--- config.mk ---
export PLATFORM = ihp-sg13g2
export DESIGN_NAME = card_shoe
export DESIGN_NICKNAME = d
export VERILOG_FILES = /design/src/rtl/card_shoe.sv
export SDC_FILE = /design/constraint.sdc
export NUM_CORES = 2
export LEC_CHECK = 0
export BUFFER_PORTS_ARGS = -buffer_cell sg13g2_buf_2
export CAP_MARGIN = 20
export CORE_MARGIN = 18
export CORE_UTILIZATION = 59
export DETAILED_ROUTE_END_ITERATION = 12
export PLACE_DENSITY = 0.78
export SYNTH_ARGS = -nofsm -noshare
export SYNTH_HDL_FRONTEND = slang
export SYNTH_SLANG_ARGS = --single-unit
--- constraint.sdc ---
create_clock -name clk -period 6.1 [get_ports clk]
set_clock_uncertainty 0.1 [all_clocks]
set_input_delay 0.61 -clock clk [delete_from_list [all_inputs] [get_ports clk]]
set_output_delay 0.61 -clock clk [all_outputs]
set_load 0.005 [all_outputs]
--- src/rtl/card_shoe.sv ---
// card_shoe: NUM_DECKS x 52 card store, filled in order after reset and shuffled
// in place by an LFSR-driven Fisher-Yates loop; cards stream out one per cycle.
module card_shoe #(
  parameter int NUM_DECKS      = 1,
  parameter int CUT_CARD       = 0,
  parameter bit AUTO_RESHUFFLE = 1'b1
) (
  input  logic        clk,
  input  logic        rst_n,
  input  logic [15:0] seed,
  input  logic        shuffle_req,
  input  logic        card_ready,
  output logic        card_valid,
  output logic [3:0]  card_rank,
  output logic [1:0]  card_suit,
  output logic [2:0]  card_deck,
  output logic [9:0]  cards_left,
  output logic        busy,
  output logic        cut_reached,
  output logic        shuffle_done,
  output logic [2:0]  state_dbg
);

  localparam int N     = 52 * NUM_DECKS;
  localparam int IDX_W = $clog2(N);

  localparam logic [IDX_W-1:0] LAST_IDX  = IDX_W'(N - 1);
  localparam logic [IDX_W-1:0] ONE_IDX   = IDX_W'(1);
  localparam logic [9:0]       N_CARDS   = 10'(N);
  localparam logic [9:0]       CUT_LEFT  = 10'(N - CUT_CARD);
  localparam logic [15:0]      SEED_SUB  = 16'hACE1;
  localparam logic [15:0]      LFSR_TAPS = 16'hB400;

  typedef enum logic [2:0] {
    ST_FILL, ST_SHUF_RD, ST_SHUF_SW, ST_LOAD, ST_IDLE
  } state_t;

  // Card word layout: {deck[2:0], suit[1:0], rank[3:0]}.
  typedef logic [8:0] card_t;

  state_t           state_q, state_d;
  logic [IDX_W-1:0] idx_q, idx_d, j_q, j_d;
  logic [9:0]       left_q, left_d;
  logic [15:0]      lfsr_q, lfsr_d;
  card_t            swap_i_q, swap_i_d, swap_j_q, swap_j_d, card_q, card_d;
  logic             cut_q, cut_d, done_q, done_d;
  logic [3:0]       fill_rank_q, fill_rank_d;
  logic [1:0]       fill_suit_q, fill_suit_d;
  logic [2:0]       fill_deck_q, fill_deck_d;

  card_t            mem_q [N];
  logic             wr_a_en, wr_b_en;
  logic [IDX_W-1:0] wr_a_addr, wr_b_addr;
  card_t            wr_a_data, wr_b_data;

  logic             hs, start;
  logic [9:0]       left_after;
  logic [15:0]      lfsr_nx, seed_eff;
  logic [IDX_W-1:0] j_new;

  function automatic logic [15:0] lfsr_step(input logic [15:0] l);
    return (l >> 1) ^ (l[0] ? LFSR_TAPS : 16'h0000);
  endfunction

  // card_valid/card_ready: a card transfers on a rising edge where both are high;
  // card_valid never depends on card_ready, and card data and cards_left hold
  // while card_valid && !card_ready.
  assign card_valid   = (state_q == ST_IDLE) && (left_q != 10'd0);
  assign card_rank    = card_q[3:0];
  assign card_suit    = card_q[5:4];
  assign card_deck    = card_q[8:6];
  assign cards_left   = left_q;
  assign busy         = (state_q != ST_IDLE);
  assign cut_reached  = cut_q;
  assign shuffle_done = done_q;
  assign state_dbg    = state_q;

  always_comb begin
    state_d     = state_q;
    idx_d       = idx_q;
    j_d         = j_q;
    left_d      = left_q;
    lfsr_d      = lfsr_q;
    swap_i_d    = swap_i_q;
    swap_j_d    = swap_j_q;
    card_d      = card_q;
    cut_d       = cut_q;
    done_d      = (state_q == ST_LOAD);
    fill_rank_d = fill_rank_q;
    fill_suit_d = fill_suit_q;
    fill_deck_d = fill_deck_q;
    wr_a_en     = 1'b0;
    wr_b_en     = 1'b0;
    wr_a_addr   = idx_q;
    wr_b_addr   = j_q;
    wr_a_data   = swap_j_q;
    wr_b_data   = swap_i_q;

    hs         = card_valid && card_ready;
    left_after = hs ? (left_q - 10'd1) : left_q;
    start      = (state_q == ST_IDLE) &&
                 (shuffle_req || (AUTO_RESHUFFLE && (left_after == 10'd0)));
    seed_eff   = (seed == 16'h0000) ? SEED_SUB : seed;
    lfsr_nx    = lfsr_step(lfsr_q);
    // Scaling by (i+1) and keeping the top bits maps the LFSR word onto 0..i.
    j_new      = IDX_W'(({{IDX_W{1'b0}}, lfsr_nx} * {16'h0000, idx_q + ONE_IDX}) >> 16);

    case (state_q)
      ST_FILL: begin
        wr_a_en   = 1'b1;
        wr_a_data = {fill_deck_q, fill_suit_q, fill_rank_q};
        if (fill_rank_q == 4'd13) begin
          fill_rank_d = 4'd1;
          fill_suit_d = fill_suit_q + 2'd1;
          if (fill_suit_q == 2'd3) fill_deck_d = fill_deck_q + 3'd1;
        end else begin
          fill_rank_d = fill_rank_q + 4'd1;
        end
        if (idx_q == LAST_IDX) begin
          state_d = ST_SHUF_RD;
          lfsr_d  = seed_eff;
          cut_d   = 1'b0;
        end else begin
          idx_d = idx_q + ONE_IDX;
        end
      end
      ST_SHUF_RD: begin
        lfsr_d   = lfsr_nx;
        j_d      = j_new;
        swap_i_d = mem_q[idx_q];
        swap_j_d = mem_q[j_new];
        state_d  = ST_SHUF_SW;
      end
      ST_SHUF_SW: begin
        wr_a_en = 1'b1;
        wr_b_en = 1'b1;
        if (idx_q == ONE_IDX) begin
          state_d = ST_LOAD;
        end else begin
          idx_d   = idx_q - ONE_IDX;
          state_d = ST_SHUF_RD;
        end
      end
      ST_LOAD: begin
        idx_d   = '0;
        left_d  = N_CARDS;
        card_d  = mem_q[0];
        state_d = ST_IDLE;
      end
      ST_IDLE: begin
        if (hs) begin
          idx_d  = idx_q + ONE_IDX;
          left_d = left_after;
          if (left_q != 10'd1) card_d = mem_q[idx_q + ONE_IDX];
          if ((CUT_CARD != 0) && (left_after == CUT_LEFT)) cut_d = 1'b1;
        end
        if (start) begin
          state_d = ST_SHUF_RD;
          idx_d   = LAST_IDX;
          left_d  = 10'd0;
          lfsr_d  = seed_eff;
          cut_d   = 1'b0;
        end
      end
      default: state_d = ST_FILL;
    endcase
  end

  always_ff @(posedge clk) begin
    if (!rst_n) begin
      state_q     <= ST_FILL;
      idx_q       <= '0;
      j_q         <= '0;
      left_q      <= 10'd0;
      lfsr_q      <= SEED_SUB;
      swap_i_q    <= '0;
      swap_j_q    <= '0;
      card_q      <= '0;
      cut_q       <= 1'b0;
      done_q      <= 1'b0;
      fill_rank_q <= 4'd1;
      fill_suit_q <= 2'd0;
      fill_deck_q <= 3'd0;
    end else begin
      state_q     <= state_d;
      idx_q       <= idx_d;
      j_q         <= j_d;
      left_q      <= left_d;
      lfsr_q      <= lfsr_d;
      swap_i_q    <= swap_i_d;
      swap_j_q    <= swap_j_d;
      card_q      <= card_d;
      cut_q       <= cut_d;
      done_q      <= done_d;
      fill_rank_q <= fill_rank_d;
      fill_suit_q <= fill_suit_d;
      fill_deck_q <= fill_deck_d;
    end
  end

  // When i == j both ports target one entry with the same value, so order is moot.
  always_ff @(posedge clk) begin
    if (rst_n && wr_a_en) mem_q[wr_a_addr] <= wr_a_data;
    if (rst_n && wr_b_en) mem_q[wr_b_addr] <= wr_b_data;
  end

endmodule

==> out/results.tsv <==
stage	metric	value	unit
clock_network	clk_pin_slew	0.03	ns
detailed_routing	dr_wl_metal3	95.8	mm
grt	grt_start_max_net_pins	17	
final_layout	instances_no_fill	6077	
synthesis	yosysSeqAreaShare	0.331	
final_layout	multiInputGateArea	0.0474	mm2
grt	grt_remaining_overflow	0	
clock_network	cts.path.max_buffers	3	
detailed_routing	route.metal4.wl	28.8	mm
placed_design	gp_congestion	0.650	
critical_path	crit_fanout	8	
clock_network	clock_sinks	546	
synthesis	synthFlopType	dfrbpq_1	
final_layout	nets	6087	
floorplanning	n_tap_cell	0	
sta	finalSetupViolCount	0	
sta	worst_pin_slew	1.04	ns
floorplanning	core-area	0.135	mm2
clock_network	clk_latency	0.35	ns
floorplanning	fp.dieArea	0.165	mm2
sta	drv_fanout	1	
final_layout	diodes	0	
detailed_routing	wl	223	mm
synthesis	ys_types	38	
synthesis	synth_top_cell_by_area	dfrbpq_1	
synthesis	yosys_warnings	1	
final_layout	final_common_cell	nand2_1	
synthesis	synth_top_area_share	0.331	
sta	drv_slew	0	
detailed_routing	metal2_length	94.2	mm
detailed_routing	drc	0	
critical_path	crit_required	6.22	ns
detailed_routing	routed_via_density	7.37	
synthesis	synth_area_leaders	dfrbpq_1, mux4_1, o21ai_1	
clock_network	post-cts-setup-buffers	0	
clock_network	cts_tree	done	
clock_network	cts_root_buffer	buf_16	
detailed_routing	antenna_left	0	
sta	period_minus_slack	5.75	ns
detailed_routing	wire_per_inst	36.7	um
final_layout	areaGrowthSynthToFinish	9.25	%
final_layout	fin_util	0.651	
final_layout	final_cell_mix	nand2_1, o21ai_1, buf_1	
critical_path	worst_setup_path_end_kind	flop	
floorplanning	initial_utilization	0.596	
critical_path	arrival	5.88	ns
synthesis	ys_seq_elements	546	
pwr	total_power	10.1	mW
grt	grt_usage	0.170	
floorplanning	io_pins	46	
synthesis	syn_area	0.0807	mm2
final_layout	fillers	6730	
placed_design	postPlaceCellArea	0.0837	mm2
min_path	min_path_type	flop to flop	
sta	fin_crit_sh	0.943	
status	status	complete, but fails checks	
final_layout	regArea	0.0267	mm2
detailed_routing	drtIter0Drc	4606	
grt	grt_pass1_wl	323	mm
sta	slew_headroom	0.585	
placed_design	placed_cells	5979	
clock_network	cts_buffers	86	
status	violations	max-fanout violations	
detailed_routing	dr.max_layer_used	Metal5	
sta	rsz0062_at_grt	no	
placed_design	dp_hpwl	176	mm
synthesis	synth.avg_cell_area	14.8	um2
sta	finalSetupTns	0	ns
floorplanning	die_h	406	um
placed_design	io_buffers	44	
sta	hold_ws	0.196	ns
sta	hold_violations	0	
placed_design	post-place-ws	0.557	ns
critical_path	crit_type	flop to flop	
clock_network	htreeDepth	4	
grt	antenna_found_initial	0	
pwr	power.density	114	mW/mm2
sta	fmax	174	MHz
clock_network	cts_resized	0	
synthesis	synthCells	5446	
sta	layout_setup_ws	0.345	ns
critical_path	start_kind	flop	
pwr	ir_drop	5.88	mV
pwr	leakage	3390	nW
clock_network	postCtsHoldBufs	0	
final_layout	design_area	0.0882	mm2
grt	grt_pass1_vias	40800	
floorplanning	row_count	97	
detailed_routing	firstDrtPassIters	5	
detailed_routing	vias	44800	
flow_run	max-cap-violations	0	
final_layout	drive_gt1_frac	0.0281	
floorplanning	die_width	406	um
-- critical path, cell delays in order (launching register included) --
cell and delay (ns):
dfrbpq_1 0.26, and3_1 0.38, xnor2_1 0.47, buf_1 0.27, nand4_1 0.27, nand4_1 0.11
nand3_1 0.26, xnor2_1 0.19, xnor2_1 0.16, o21ai_1 0.13, a22oi_1 0.14, nor3_1 0.25
o21ai_1 0.16, a21oi_2 0.14, o21ai_1 0.12, a21oi_2 0.10, xor2_1 0.69, buf_4 0.34
buf_1 0.28, mux4_1 0.32, mux4_1 0.24, nand3b_1 0.13, a21o_1 0.12
-- layer usage --
layer,vias to the layer above,GRT usage
Metal2,20700,0.391
Metal5,-,0.00772
Metal1,20500,-
Metal3,3331,0.264
Metal4,244,0.0315
-- layout make-up --
cell class / instances / area share
clock buffers: 98 / 0.0504
inverters: 40 / 0.00253
multi-input cells: 4125 / 0.538
flip-flops and latches: 546 / 0.303
tie cells: 547 / 0.0450
repair buffers: 721 / 0.0610
-- cells in the mapped netlist, types with 5 or more instances --
library cell and count:
and3_1 10, or3_1 11, a21oi_1 314, nand3b_1 10, a221oi_1 48, mux2_1 193
nand2_1 1033, buf_8 25, nor2b_1 39, nor4_1 22, o21ai_1 1028, inv_1 37
nor2_1 437, buf_1 598, buf_16 5, and4_1 7, buf_2 67, nand2b_1 92
or2_1 32, nand3_1 103, buf_4 38, a21o_1 31, xnor2_1 76, and2_1 47
mux4_1 323, a22oi_1 91, dfrbpq_1 546, nand4_1 52, nor3_1 79, xor2_1 32
-- cell families (layout without fill, tap and decap cells) --
| group | Yosys count | count (layout) | synth area share |
|---|---|---|---|
| other cells | 2 | 547 | 0.000180 |
| mux | 516 | 516 | 0.196 |
| flops | 546 | 546 | 0.331 |
| xor+xnor | 108 | 108 | 0.0194 |
| compound gates | 1515 | 1515 | 0.177 |
| simple gates | 1986 | 1986 | 0.195 |
| buf+inv | 773 | 859 | 0.0810 |
-- registers in the layout, indices dropped and copies added, names as in the netlist --
| signal | flops |
|---|---|
| mem_q | 468 |
| lfsr_q | 16 |
| cards_left | 10 |
| card_q | 9 |
| swap_i_q | 9 |
| swap_j_q | 9 |
| idx_q | 6 |
| j_q | 6 |
| fill_rank_q | 4 |
| fill_deck_q | 3 |
| state_dbg | 3 |
| fill_suit_q | 2 |
| shuffle_done | 1 |
-- where the power goes --
group / internal (mW) / switching (mW)
Clock: 2.33 / 1.19
Sequential: 5.01 / 0.123
Combinational: 0.785 / 0.604
-- worst paths after layout --
| path | slack (ns) | from | cells after the start | end |
|---|---|---|---|---|
| hold reg to reg | 0.20 | cards_left[9] | 1 | cards_left[9] |
| setup / recovery | 0.35 | idx_q[1] | 22 | swap_j_q[8] |
| hold / removal | 0.20 | cards_left[9] | 1 | cards_left[9] |
| setup reg to reg | 0.35 | idx_q[1] | 22 | swap_j_q[8] |
Power figures use the tool's default switching activity.
